<file path="src/rtl/pipe_hazard_ctrl.sv">
// Hazard/sequencing controller around the ID/EX register: load-use stall, redirect flush,
// registered ALU forwarding selects and halt drain. Define PIPE_PERF_CNT_EN for stall/flush counters.
module pipe_hazard_ctrl #(
  parameter int unsigned REG_AW = 5,
  parameter int unsigned CNT_W  = 32
) (
  input  logic              clk,
  input  logic              rst,
  input  logic              id_valid,
  input  logic [REG_AW-1:0] id_rs,
  input  logic [REG_AW-1:0] id_rt,
  input  logic              id_use_rs,
  input  logic              id_use_rt,
  input  logic [REG_AW-1:0] id_rw,
  input  logic              id_regwrite,
  input  logic              id_load,
  input  logic              id_halt,
  input  logic              ex_redirect,
  output logic              pc_en,
  output logic              ifid_en,
  output logic              ifid_flush,
  output logic              idex_flush,
  output logic [1:0]        fwd_a,
  output logic [1:0]        fwd_b,
  output logic              halted,
  output logic [CNT_W-1:0]  stall_cnt,
  output logic [CNT_W-1:0]  flush_cnt
);

  localparam int unsigned FWD_W   = 2;
  localparam int unsigned DRAIN_W = 2;
  localparam logic [FWD_W-1:0]   FWD_RF      = 2'b00;
  localparam logic [FWD_W-1:0]   FWD_EXMEM   = 2'b01;
  localparam logic [FWD_W-1:0]   FWD_MEMWB   = 2'b10;
  localparam logic [DRAIN_W-1:0] DRAIN_START = 2'd2;

  typedef enum logic [1:0] {RUN = 2'd0, DRAIN = 2'd1, HALTED = 2'd2} state_t;

  typedef struct packed {
    logic              v;
    logic [REG_AW-1:0] rw;
    logic              wr;
    logic              ld;
  } slot_t;

  state_t             state, state_n;
  logic [DRAIN_W-1:0] drain_cnt, drain_n;
  slot_t              ex_slot, mem_slot, wb_slot, ex_n;
  logic [FWD_W-1:0]   fwd_a_n, fwd_b_n;
  logic               hazard, redirect, halt_go, load_use, advance;
  logic               unused_wb;

  // A slot can supply r only if it really writes a non-zero register equal to r.
  function automatic logic src_hit(slot_t s, logic [REG_AW-1:0] r);
    return s.v && s.wr && (s.rw != '0) && (s.rw == r);
  endfunction

  // Nearest producer wins; a load in EX cannot forward from the ALU.
  function automatic logic [FWD_W-1:0] fwd_pick(logic used, logic [REG_AW-1:0] r,
                                                slot_t ex_s, slot_t mem_s);
    if (!used) return FWD_RF;
    if (src_hit(ex_s, r) && !ex_s.ld) return FWD_EXMEM;
    if (src_hit(mem_s, r)) return FWD_MEMWB;
    return FWD_RF;
  endfunction

  assign hazard = id_valid && ex_slot.ld &&
                  ((id_use_rs && src_hit(ex_slot, id_rs)) ||
                   (id_use_rt && src_hit(ex_slot, id_rt)));

  // WB slot only matters for drain completion; its other fields just retire.
  assign unused_wb = ^{wb_slot.rw, wb_slot.wr, wb_slot.ld};

  always_ff @(posedge clk or posedge rst) begin
    if (rst) begin
      state     <= RUN;
      drain_cnt <= '0;
      ex_slot   <= '0;
      mem_slot  <= '0;
      wb_slot   <= '0;
      fwd_a     <= FWD_RF;
      fwd_b     <= FWD_RF;
      halted    <= 1'b0;
    end else begin
      state     <= state_n;
      drain_cnt <= drain_n;
      ex_slot   <= ex_n;
      mem_slot  <= ex_slot;
      wb_slot   <= mem_slot;
      fwd_a     <= fwd_a_n;
      fwd_b     <= fwd_b_n;
      halted    <= (state_n == HALTED);
    end
  end

  always_comb begin
    state_n    = state;
    drain_n    = drain_cnt;
    redirect   = 1'b0;
    halt_go    = 1'b0;
    load_use   = 1'b0;
    advance    = 1'b0;
    pc_en      = 1'b0;
    ifid_en    = 1'b0;
    ifid_flush = 1'b0;
    idex_flush = 1'b1;
    ex_n       = '0;
    fwd_a_n    = FWD_RF;
    fwd_b_n    = FWD_RF;

    unique case (state)
      RUN: begin
        // Redirect outranks halt and load-use; halt outranks load-use.
        redirect   = ex_redirect;
        halt_go    = !ex_redirect && id_valid && id_halt;
        load_use   = !ex_redirect && !halt_go && hazard;
        advance    = !(redirect || halt_go || load_use);
        pc_en      = !(halt_go || load_use);
        ifid_en    = !(halt_go || load_use);
        ifid_flush = redirect;
        idex_flush = !advance;
        if (halt_go) begin
          state_n = DRAIN;
          drain_n = DRAIN_START;
        end
      end
      DRAIN: begin
        if ((drain_cnt == '0) && !mem_slot.v && !wb_slot.v) begin
          state_n = HALTED;
        end else if (drain_cnt != '0) begin
          drain_n = drain_cnt - DRAIN_W'(1);
        end
      end
      HALTED: begin
        state_n = HALTED;
      end
      default: begin
        state_n = RUN;
      end
    endcase

    if (advance) begin
      ex_n = '{v: id_valid, rw: id_rw, wr: id_regwrite, ld: id_load};
      if (id_valid) begin
        fwd_a_n = fwd_pick(id_use_rs, id_rs, ex_slot, mem_slot);
        fwd_b_n = fwd_pick(id_use_rt, id_rt, ex_slot, mem_slot);
      end
    end
  end

`ifdef PIPE_PERF_CNT_EN
  logic [CNT_W-1:0] stall_q, flush_q;

  // Counters only move in RUN, so they hold still once halted.
  always_ff @(posedge clk or posedge rst) begin
    if (rst) begin
      stall_q <= '0;
      flush_q <= '0;
    end else begin
      stall_q <= stall_q + CNT_W'(load_use);
      flush_q <= flush_q + CNT_W'(redirect);
    end
  end

  assign stall_cnt = stall_q;
  assign flush_cnt = flush_q;
`else
  assign stall_cnt = '0;
  assign flush_cnt = '0;
`endif

endmodule

</file>
<file path="config.mk">
export PLATFORM = asap7
export DESIGN_NAME = pipe_hazard_ctrl
export DESIGN_NICKNAME = d
export VERILOG_FILES = /design/src/rtl/pipe_hazard_ctrl.sv
export SDC_FILE = /design/constraint.sdc
export NUM_CORES = 1
export LEC_CHECK = 0
export BUFFER_PORTS_ARGS = -buffer_cell BUFx2_ASAP7_75t_R
export CAP_MARGIN = 20
export CELL_PAD_IN_SITES_DETAIL_PLACEMENT = 0
export CELL_PAD_IN_SITES_GLOBAL_PLACEMENT = 1
export CORE_ASPECT_RATIO = 2
export CORE_MARGIN = 1.5
export CORE_UTILIZATION = 31
export CORNER = BC
export DETAILED_ROUTE_END_ITERATION = 8
export PLACE_DENSITY_LB_ADDON = 0.1
export SYNTH_ARGS = -nofsm -noshare
export SYNTH_HDL_FRONTEND = slang
export SYNTH_SLANG_ARGS = --single-unit
</file>
<file path="constraint.sdc">
# times in ps, capacitances in fF
create_clock -name clk -period 190 [get_ports clk]
set_input_delay 9.5 -clock clk [delete_from_list [all_inputs] [get_ports clk]]
set_output_delay 9.5 -clock clk [all_outputs]
set_load 2 [all_outputs]
</file>
Word-level counts from Yosys, hierarchy flattened:

Cells that the tools add are included.

* input bits: 24
* flip-flop bits (word level): 25
* word-level logic and storage cells: 114
* output and inout port bits: 73

* equal/unequal tests: 10
* reduce and logical (&&, ||, !) cells: 38
* $add $sub $neg: 1
* multiplexer cells: 52

Operators with widths (count)
* $mux 2: 21
* $mux 1: 28
* $eq 5x5->1: 4
* $logic_and 1x1->1: 20
* $reduce_bool 5->1: 2
* $mux 8: 1
* $logic_not 1->1: 7
* $ne 2x2->1 const B: 3
* $pmux 2 s3: 1
* $eq 2x2->1 const B: 2
* $logic_not 2->1: 2
* $logic_or 1x1->1: 4
* $pmux 2 s2: 1
* $reduce_and 4->1: 1
* $reduce_bool 2->1: 2
* $eq 2x1->1 const B: 1
* $sub 2x1->2 const B: 1

Logic depth before layout (Yosys ltp):

Gate-level depths: netlist (run 1).

* depth after elaboration: 23
* gate-level depth with buffers: 6
* gate-level depth less buffers: 5

Worst setup path after synthesis (run 1):

Ideal clock, no wire load.

* kind: register to output
* start point: register ex_slot[5] (netlist name)
* end point: output port pc_en
* cell stages (with the launch flop): 7
* arrival: 184.8 ps
* buffers on the path: 2
* path slack: -4.3 ps
* required time: 180.5 ps
* cell sequence: DFFASRHQNx1 > AND5x2 > OR3x2 > OR4x2 > AND3x2 > BUFx6f > BUFx2

* word-level cells in the longest chain between the ends: 10
* elaborated cells between the ends (all ways): 14
* those cells by class: 2 x eq/ne; 1 x mux; 11 x reduce/logical

Ends and longest elaborated chain
* start, declared: RTL line 48 `slot_t ex_slot, mem_slot, wb_slot, ex_n;`
* start signal, assigned: RTL line 87 `ex_slot <= ex_n;`
* $reduce_bool 5->1: RTL line 55 `return s.v && s.wr && (s.rw != '0) && (s.rw == r);`
* $logic_and 1x1->1 (2 in a row): RTL line 55
* $logic_and 1x1->1 (on tied branches): RTL line 68, 69
* $logic_or 1x1->1 *: RTL line 68 `((id_use_rs && src_hit(ex_slot, id_rs)) ||`
* $logic_and 1x1->1 *: RTL line 67 `assign hazard = id_valid && ex_slot.ld &&`
* $logic_and 1x1->1 *: RTL line 116 `load_use = !ex_redirect && !halt_go && hazard;`
* $logic_or 1x1->1 *
* $logic_not 1->1 *
* $mux 1 *
* end, declared: RTL line 19 `output logic pc_en,`

Every way passes the cells marked *; elsewhere a longest branch is shown, timed or not.

Final worst setup path (run 1):

* start point: register ex_slot[5] (netlist name)
* end point: output port idex_flush

* word-level cells in the longest chain between the ends: 9
* elaborated cells between the ends (all ways): 13
* those cells by class: 2 x eq/ne; 1 x mux; 10 x reduce/logical

Ends and longest elaborated chain
* $reduce_bool 5->1: RTL line 55
* $logic_and 1x1->1 (2 in a row): RTL line 55
* $logic_and 1x1->1 (on tied branches): RTL line 68, 69
* $logic_or 1x1->1 *: RTL line 68
* $logic_and 1x1->1 *: RTL line 67
* $logic_and 1x1->1 *: RTL line 116
* $logic_or 1x1->1 *: RTL line 117 `advance = !(redirect || halt_go || load_use);`
* $mux 1 *: RTL line 111 `unique case (state)`
* end, declared: RTL line 22 `output logic idex_flush,`

Marks and branches as above.

==> results of run 1 <==
-- cells by family (layout without fill, tap and decap cells) --
family | Yosys count | in the layout | synth area share, %
buffers and inverters | 91 | 102 | 25.5
AOI/OAI and AO/OA | 4 | 4 | 1.98
DFF | 24 | 24 | 38.5
and+or+nand+nor | 43 | 43 | 20.0
xor gates and xnor gates | 20 | 20 | 13.6
other | 2 | 88 | 0.370
-- critical path, stage by stage (launching register included) --
cell and delay [ps]:
DFFASRHQNx1 59, XNOR2x2 31, OR3x1 20, OR4x2 35, AND3x4 23, NAND2x2 8, BUFx3 14
-- path summary, 6_finish.rpt --
kind	startpoint	to	slack [ps]	depth (start not counted)
max in group asynchronous	rst	ex_slot[7]	164	2
max	ex_slot[5]	idex_flush	-52	6
min reg2reg	ex_slot[1]	mem_slot[1]	37	1
max reg2reg	ex_slot[5]	ex_slot[3]	-43	9
min	rst	drain_cnt[0]	0.7	2
min in group clk	id_regwrite	ex_slot[1]	0.9	4
-- stage by stage --
step	power, uW	util [%]
finish	729	42.3
global route	760	42.3
CTS	731	42.3
detailed placement	512	37.7
global placement	512	37.7
floorplan	500	-
-- where the power goes --
part	total (uW)	leakage, uW	switching (uW)	internal, uW
registers	219	0.00253	35.4	184
clock network	120	0.000381	58.4	61.7
logic	390	0.0120	159	230
total	729	0.0149	253	476
-- placed cells by master (no fill, tap or decap), types with 2 or more instances in the layout --
cell type,synthesis,layout
TIELOx1,1,64
BUFx2,65,55
INVx1,24,24
DFFASRHQNx1,24,24
TIEHIx1,1,24
BUFx3,0,12
XOR2x2,10,10
XNOR2x2,9,9
AND3x2,8,7
BUFx6f,1,6
AND4x1,5,5
OR3x1,5,5
AND2x2,4,4
OR4x2,4,4
AND4x2,3,3
AND5x1,3,3
BUFx4,0,3
AO21x1,2,2
OR4x1,2,2
NOR3x1,2,2
-- cell type report --
| cell class | count | area (sq um) | share of cell area, % |
|---|---|---|---|
| tap | 90 | 2.62 | 8.29 |
| timing repair buffer | 73 | 5.93 | 18.8 |
| tie | 88 | 3.85 | 12.2 |
| clock buffer | 4 | 0.481 | 1.52 |
| sequential | 24 | 9.10 | 28.8 |
| inverter | 25 | 1.14 | 3.59 |
| multi-input combinational | 67 | 8.51 | 26.9 |
-- state kept, by name, indices dropped and copies added, names as in the netlist --
name       cells
drain_cnt      2
ex_slot        8
halted         1
state          1
mem_slot       7
fwd_a          2
fwd_b          2
wb_slot        1
-- layer usage --
metal / vias up / part of all wire, % / GRT usage, %
M7: - / 0 / 0
M6: 0 / 0 / 0
M5: 0 / 9.7 / 3.11
M4: 47 / 9.1 / 2.49
M3: 110 / 53 / 12.0
M2: 842 / 28 / 7.35
M1: 627 / - / -
-- repair_timing --
item / 4_1_cts / 5_1_grt
hold buffers: 24 / 0
gates resized for setup: 7 / 3
endpoints found under the setup margin: 14 / 14
hold endpoints to repair: 13 / 0
setup buffers: 10 / 3
pin swaps: 2 / 3
==> impl_results.md, run 1 <==
- Ant diodes: 0
- Mean area per synthesized cell: 0.128 sq um
- Non-filler cells, final: 371
- CTS Buf Count: 3
- Setup TNS: -430 ps
- Clock Tree Buf Depth: 2
- Hold Crit Class: input port to asynchronous set/reset pin
- Crit share post-route: 127%
- Starting Density: 31.6%
- Clk_skew: 3.08 ps
- Critical path endpoint category: output pin
- Core box area: 74.8 sq um
- Max Slew Vio Count: 0
- CTS sink count: 24
- Post-Route WL: 580 um
- Yosys warns: 1
- Netlist cell types: 29
- Maxcap violations: 0
- Fraction of layout cells with a size suffix above 1: 42.7%
- RSZ-0062 raised after global routing: yes
- Crit-path max FO: 6
- Final GP Congestion: 0.511
- Cell Area, Synth: 23.6 sq um
- Fmax: 4140 MHz
- Routed len/inst: 1.56 um
- Clock root buffer master: BUFx4
- Finish-stage setup viols: 12
- All-Layer GR Usage: 5.13%
- Worst-margin pin slew: 148 ps
- Yosys top cell by area: DFFASRHQNx1
- Clk pin slew, worst setup/hold paths: 21 ps
- Initial DRC count: 21
- Fill count: 442
- 1st-pass router iterations: 2
- # DRC: 0
- Relative slew slack: 53.7%
- Hold WS: 0.655 ps
- Final Hold Viols: 0
- DP HPWL: 507 um
- Row count: 45
- Worst VDD drop: 4.37 mV
- DRT antenna net count: 0
- Die Y: 15.3 um
- Worst setup margin: -51.7 ps
- Synth Flop Type: DFFASRHQNx1
- WL M2: 164 um
- P&R area growth vs syn: 33.9%
- Critical setup path kind: register to output pin
- Seq/Total Area, Yosys: 38.5%
- Arrival time at the worst endpoint: 232 ps
- Synth area leaders: DFFASRHQNx1 39%, BUFx2 20%, XOR2x2 6.8%
- Power Density: 23000 nW/um^2
- Worst path required time: 181 ps
- Synth top area share: 38.5%
- Min Tclk post-route: 242 ps
- Via Count: 1626
- Ports: 97
- Via density: 4.38
- Wire length on M3: 305 um
- Buffers on Ports: 32
- M4 Wirelength: 53 um
- Violated checks: negative setup slack
- Most numerous cell in the Yosys netlist: BUFx2
- First-pass GRT wire length: 879 um
- Most frequent cells after synthesis: 65 x BUFx2, 24 x DFFASRHQNx1, 24 x INVx1, 10 x XOR2x2, 9 x XNOR2x2
- Area of the die: 141 sq um
- Vias in the first global route: 1722
- Cell area after layout: 31.6 sq um
- FF+latch count, synth: 24
- Overflow after GRT: 0
- Post-synth ARST share: 100%
- Htree depth: 1
- Final net count: 306
- Leak: 0.0149 uW
- Status: complete, but fails checks
- TritonCTS clock tree: built
- Largest net degree at the start of global routing: 25
- DP Area: 28.2 sq um
- Clock latency on the worst-skew pair: 41 ps
- Startpoint type of the worst setup path: register
- Die X: 9.17 um
- Cells after synthesis: 184
- Placed insts: 333
- Post-place setup slack: -14.7 ps
Power figures use the tool's default switching activity.
==> run 2: changes to the inputs <==
Settings changed: CORE_UTILIZATION 31 to 29, MAX_ROUTING_LAYER set to M5, SETUP_SLACK_MARGIN set to 10.0.
==> impl_results.md, run 2 (same netlist as run 1, synthesis figures left out) <==
- Violated checks: negative setup slack (unchanged)
- Leak: 0.0152 uW (was 0.0149 uW)
- Htree depth: 1 (unchanged)
- Final Hold Viols: 0 (unchanged)
- Sw Pwr: 254 uW (was 253 uW)
- Final net count: 308 (was 306)
- 1st-pass router iterations: 3 (was 2)
- Maxcap violations: 0 (unchanged)
- Max Slew Vio Count: 0 (unchanged)
- Critical path endpoint category: output pin (unchanged)
- Clk pin slew, worst setup/hold paths: 20 ps (was 21 ps)
- Die X: 9.38 um (was 9.17 um)
- Finished Core Util: 40.6% (was 42.3%)
- Clock Tree Buf Depth: 2 (unchanged)
- Relative slew slack: 53.0% (was 53.7%)
- Crit share post-route: 126% (was 127%)
- Clk_skew: 2.22 ps (was 3.08 ps)
- Worst path required time: 181 ps (about the same)
- Fill count: 471 (was 442)
- Status: complete, but fails checks (unchanged)
- Routed len/inst: 1.58 um (was 1.56 um)
- Worst r2r dst: ex_slot[3] (unchanged)
- Setup TNS: -467 ps (was -430 ps)
- Hold path start: id_load
- Wire length on M3: 300 um (was 305 um)
- M4 Wirelength: 27 um (was 53 um)
- Worst setup endpoint: idex_flush (unchanged)
- Overflow after GRT: 0 (unchanged)
- Worst setup startpoint: ex_slot[5] (unchanged)
- Sw Share: 35.0% (was 34.7%)
- CP max stage delay: 50 ps (was 59 ps)
- WL M2: 202 um (was 164 um)
- Buffers on Ports: 32 (unchanged)
- Via Count: 1597 (was 1626)
- Commonest non-fill, non-tap cells in the layout: 64 x TIELOx1, 54 x BUFx2, 24 x INVx1, 24 x DFFASRHQNx1, 24 x TIEHIx1 (was 64 x TIELOx1, 55 x BUFx2, 24 x INVx1, 24 x DFFASRHQNx1, 24 x TIEHIx1)
- Finish-stage setup viols: 14 (was 12)
- Most common cell after layout, fill and taps aside: TIELOx1 (unchanged)
- # DRC: 0 (unchanged)
- Internal reg-to-reg setup slack: -43 ps (about the same)
- Largest net degree at the start of global routing: 25 (unchanged)
- Vias in the first global route: 1784 (was 1722)
- Starting Density: 30.1% (was 31.6%)
- Post-Route WL: 593 um (was 580 um)
- Core box area: 78.5 sq um (was 74.8 sq um)
- Instance count on the critical path: 7 (was 6)
- Final GP Congestion: 0.509 (was 0.511)
- First-pass GRT wire length: 870 um (was 879 um)
- RSZ-0062 raised after global routing: yes (unchanged)
- Worst path cell trace: BUFx3, XNOR2x2, OR3x1, OR4x2, AND3x4, NAND2x2, BUFx3 (was XNOR2x2, OR3x1, OR4x2, AND3x4, NAND2x2, BUFx3)
- Most used cell, CP: BUFx3
- Combinational power share: 53.2% (was 53.5%)
- CP max-delay cell: DFFASRHQNx1 (unchanged)
- Worst VDD drop: 4.98 mV (was 4.37 mV)
- Hold Crit Class: input port to register (was input port to asynchronous set/reset pin)
- Worst reg-to-reg path cell count: 10 (was 9)
- Ports: 97 (unchanged)
- P&R area growth vs syn: 34.8% (was 33.9%)
- CTS Buf Count: 3 (unchanged)
- Ant diodes: 0 (unchanged)
- Crit-path max FO: 5 (was 6)
- Total area of sequential cells: 9.10 sq um (unchanged)
- FF-to-FF Start: ex_slot[5] (unchanged)
- Biggest regs: ex_slot (8), mem_slot (7) (unchanged)
- Die Y: 15.8 um (was 15.3 um)
- DP HPWL: 515 um (was 507 um)
- Worst path top cell family by delay: simple AND/OR/NAND/NOR gates (unchanged)
- Largest Register: ex_slot (unchanged)
- Min Tclk post-route: 240 ps (was 242 ps)
- Row count: 46 (was 45)
- Power Density: 22800 nW/um^2 (was 23000 nW/um^2)
- Worst setup margin: -50.3 ps (was -51.7 ps)
- Worst-margin pin slew: 150 ps (was 148 ps)
- Via density: 4.26 (was 4.38)
- Buffer and inverter count on the worst path: 2 (was 1)
- Clock Power Share: 16.9% (was 16.5%)
- Initial DRC count: 7 (was 21)
- Clock root buffer master: BUFx4 (unchanged)
- All-Layer GR Usage: 6.48% (was 5.13%)
- Number of flip-flops in the largest register: 8 (unchanged)
- Clock latency on the worst-skew pair: 41 ps (about the same)
- TritonCTS clock tree: built (unchanged)
- DRT antenna net count: 0 (unchanged)
- CTS sink count: 24 (unchanged)
- Fmax: 4160 MHz (was 4140 MHz)
- Area of the die: 148 sq um (was 141 sq um)
- Sequential share of power: 29.9% (was 30.1%)
- Fraction of layout cells with a size suffix above 1: 43.1% (was 42.7%)
- Multi-input logic area: 8.51 sq um (unchanged)
- Startpoint type of the worst setup path: register (unchanged)
- Internal power: 471 uW (was 476 uW)
- Arrival time at the worst endpoint: 231 ps (was 232 ps)
- Critical setup path kind: register to output pin (unchanged)
## run 2: worst min-delay path by stage
stage	to	depth (start not counted)
final	ex_slot[0]	4
after global routing	ex_slot[5]	4
after CTS	ex_slot[3]	4
after detailed placement	ex_slot[2]	2
after global placement	ex_slot[6]	2
after floorplan	fwd_a[0]	1
## run 2: worst register-to-register path: stages (launching register included)
cell and delay, ps:
DFFASRHQNx1 50, BUFx3 18, XNOR2x2 26, OR3x1 21, OR4x2 30, AND3x4 22, BUFx3 15, BUFx6f 12
BUFx6f 12, BUFx6f 12, AND3x2 12
## run 2: power by group through the flow
stage	Combinational (uW)	Clock [uW]	Sequential (uW)
after floorplan	279	0	221
after global placement	310	0	223
after detailed placement	310	0	223
after CTS	365	125	217
after global routing	405	129	219
final	386	122	217
## run 2: repair_timing
item,4_1_cts,5_1_grt
setup endpoints to repair,14,14
pin swaps,8,0
hold endpoints to repair,13,0
gates resized for setup,3,6
setup buffers,8,2
gates cloned,0,0
hold buffers,23,0
## run 2: per-stage QoR
| step | power [uW] | setup slack (ps) | cells | hold slack, ps | instance area [sq um] |
|---|---|---|---|---|---|
| floorplan | 500 | -1.21 | 270 | 9.05 | 27.7 |
| CTS | 707 | -52.6 | 374 | 0.167 | 31.6 |
| detailed placement | 533 | -13.9 | 339 | 22.3 | 28.6 |
| finish | 725 | -50.3 | 375 | 1.10 | 31.8 |
| global route | 753 | -57.0 | 375 | 0.363 | 31.8 |
| global placement | 533 | -14.1 | 339 | 22.2 | 28.6 |
## run 2: final cells by class
class | instances | share of cell area (%)
Clock buffer | 4 | 1.51
Inverter | 25 | 3.57
Multi-Input combinational cell | 67 | 26.8
Sequential cell | 24 | 28.6
Tap cell | 92 | 8.43
Tie cell | 88 | 12.1
Timing Repair Buffer | 75 | 19.1
## run 2: per-layer routing
metal | share of wire [%] | global-route usage [%]
M2 | 34 | 8.71
M3 | 51 | 10.8
M4 | 4.6 | 0.939
M5 | 11 | 3.73
M6 | 0 | -
M7 | 0 | -
==> run 3: changes to the inputs <==
Settings changed: ABC_CLOCK_PERIOD_IN_PS set to 190, PLACE_DENSITY set to 0.74, PLACE_DENSITY_LB_ADDON 0.1 to not set.
==> impl_results.md, run 3 (same netlist as run 1, synthesis figures left out) <==
- Starting Density: 30.1% (unchanged)
- Critical path endpoint category: output pin (unchanged)
- Buffer and inverter count on the worst path: 2 (unchanged)
- Overflow after GRT: 0 (unchanged)
- CTS sink count: 24 (unchanged)
- Worst path cell trace: BUFx3, XNOR2x2, OR3x1, OR4x2, AND3x4, NAND2x2, BUFx3 (unchanged)
- Clk pin slew, worst setup/hold paths: 21 ps (was 20 ps)
- Worst setup startpoint: ex_slot[5] (unchanged)
- Relative slew slack: 53.8% (was 53.0%)
- Die X: 9.38 um (unchanged)
- Largest Register: ex_slot (unchanged)
- TritonCTS clock tree: built (unchanged)
- Buffers on Ports: 32 (unchanged)
- Fmax: 4160 MHz (about the same)
- Number of flip-flops in the largest register: 8 (unchanged)
- Htree depth: 1 (unchanged)
- Post-Route WL: 577 um (was 593 um)
- WL M2: 194 um (was 202 um)
- Min Tclk post-route: 240 ps (about the same)
- Area of the die: 148 sq um (unchanged)
- Worst path top cell family by delay: simple AND/OR/NAND/NOR gates (unchanged)
- Critical setup path kind: register to output pin (unchanged)
- Via Count: 1644 (was 1597)
- Final Hold Viols: 0 (unchanged)
- Maxcap violations: 0 (unchanged)
- Max Slew Vio Count: 0 (unchanged)
- Violated checks: negative setup slack (unchanged)
- Worst hold path cell count: 4 (unchanged)
- Vias in the first global route: 1769 (was 1784)
- Biggest regs: ex_slot (8), mem_slot (7) (unchanged)
- Clock root buffer master: BUFx4 (unchanged)
- Clock Tree Buf Depth: 2 (unchanged)
- Hold WS: 0.818 ps (was 1.10 ps)
- Commonest non-fill, non-tap cells in the layout: 64 x TIELOx1, 55 x BUFx2, 24 x INVx1, 24 x DFFASRHQNx1, 24 x TIEHIx1 (was 64 x TIELOx1, 54 x BUFx2, 24 x INVx1, 24 x DFFASRHQNx1, 24 x TIEHIx1)
- Final GP Congestion: 0.520 (was 0.509)
- Most common cell after layout, fill and taps aside: TIELOx1 (unchanged)
- Arrival time at the worst endpoint: 231 ps (about the same)
- Status: complete, but fails checks (unchanged)
- Largest net degree at the start of global routing: 25 (unchanged)
- Placed insts: 338 (was 339)
- CP max-delay cell: DFFASRHQNx1 (unchanged)
- Finish-stage setup viols: 14 (unchanged)
- CTS Buf Count: 3 (unchanged)
- Core box area: 78.5 sq um (unchanged)
- Instance count on the critical path: 7 (unchanged)
- CP max stage delay: 46 ps (was 50 ps)
- Fraction of layout cells with a size suffix above 1: 43.3% (was 43.1%)
- Worst path required time: 181 ps (about the same)
- # DRC: 0 (unchanged)
- RSZ-0062 raised after global routing: yes (unchanged)
- Leak: 0.0151 uW (was 0.0152 uW)
- Total power: 681 uW (was 725 uW)
- First-pass GRT wire length: 866 um (was 870 um)
- Worst reg-to-reg path cell count: 9 (was 10)
- Worst setup margin: -50.2 ps (was -50.3 ps)
- Via density: 4.37 (was 4.26)
- Fill count: 433 (was 471)
- Startpoint type of the worst setup path: register (unchanged)
- DP HPWL: 494 um (was 515 um)
- Ports: 97 (unchanged)
- Power Density: 21500 nW/um^2 (was 22800 nW/um^2)
- Wire length on M3: 285 um (was 300 um)
- 1st-pass router iterations: 2 (was 3)
- M4 Wirelength: 43 um (was 27 um)
- Clock latency on the worst-skew pair: 41 ps (about the same)
- Worst-margin pin slew: 148 ps (was 150 ps)
- Post-place setup slack: -13.5 ps (was -13.9 ps)
- Final net count: 309 (was 308)
- Crit share post-route: 126% (about the same)
- P&R area growth vs syn: 33.9% (was 34.8%)
- Worst VDD drop: 4.19 mV (was 4.98 mV)
- Clk_skew: 2.84 ps (was 2.22 ps)
- Most used cell, CP: BUFx3 (unchanged)
- Die Y: 15.8 um (unchanged)
- Initial DRC count: 18 (was 7)
- Hold path start: id_rw[4] (was id_load)
- Hold Crit Class: input port to register (unchanged)
- FF-to-FF Start: ex_slot[5] (unchanged)
- Setup TNS: -291 ps (was -467 ps)
- DRT antenna net count: 0 (unchanged)
- Non-filler cells, final: 376 (was 375)
- Ant diodes: 0 (unchanged)
- Row count: 46 (unchanged)
- All-Layer GR Usage: 6.35% (was 6.48%)
- Crit-path max FO: 5 (unchanged)
- Routed len/inst: 1.53 um (was 1.58 um)
-- run 3: worst paths after layout --
path                                     to  slack (ps)
worst max-delay path             idex_flush         -50
worst min-delay path             ex_slot[6]         0.8
worst max register to register     fwd_b[0]         -31
worst min register to register  mem_slot[1]          37
max in group asynchronous        ex_slot[0]         164
min in group asynchronous       mem_slot[4]           3
-- run 3: final cells by class --
cell class | count | area (sq um) | share of cell area [%]
flip-flops and latches | 24 | 9.10 | 28.8
clock buffers | 3 | 0.306 | 0.968
repair buffers | 75 | 5.88 | 18.6
inverters | 25 | 1.14 | 3.59
well taps | 92 | 2.68 | 8.48
clock inverters | 1 | 0.0729 | 0.230
multi-input cells | 68 | 8.62 | 27.2
tie cells | 88 | 3.85 | 12.2
-- run 3: metal layers --
layer | part of all wire, % | up-vias | global-route usage (%)
M2 | 34 | 853 | 8.88
M5 | 9.4 | 0 | 3.31
M7 | 0 | - | -
M3 | 49 | 120 | 10.2
M1 | - | 635 | -
M4 | 7.5 | 36 | 1.30
M6 | 0 | 0 | -
-- run 3: repair_timing --
| action | CTS | global route |
|---|---|---|
| setup buffers | 9 | 0 |
| cloned | 1 | 0 |
| hold endpoints to repair | 13 | 2 |
| setup endpoints to repair | 14 | 15 |
| pin swaps | 11 | 4 |
| gates resized for setup | 3 | 0 |
| hold buffers | 22 | 2 |
-- run 3: worst min-delay path, stage by stage --
cell,delay (ps)
BUFx2,10
BUFx2,12
BUFx2,12
AND3x2,12
-- run 3: where the power goes --
part | total, uW | leakage (uW) | internal (uW) | switching, uW
Combinational | 363 | 0.0123 | 206 | 157
Sequential | 216 | 0.00253 | 184 | 32.3
Clock | 103 | 0.000277 | 41.0 | 61.5
Total | 681 | 0.0151 | 431 | 251
-- run 3: metrics by stage --
stage | instance area, sq um | utilization [%]
2_1_floorplan | 27.7 | -
3_3_place_gp | 28.5 | 36.3
3_5_place_dp | 28.5 | 36.3
4_1_cts | 31.5 | 40.1
5_1_grt | 31.6 | 40.3
6_report | 31.6 | 40.3
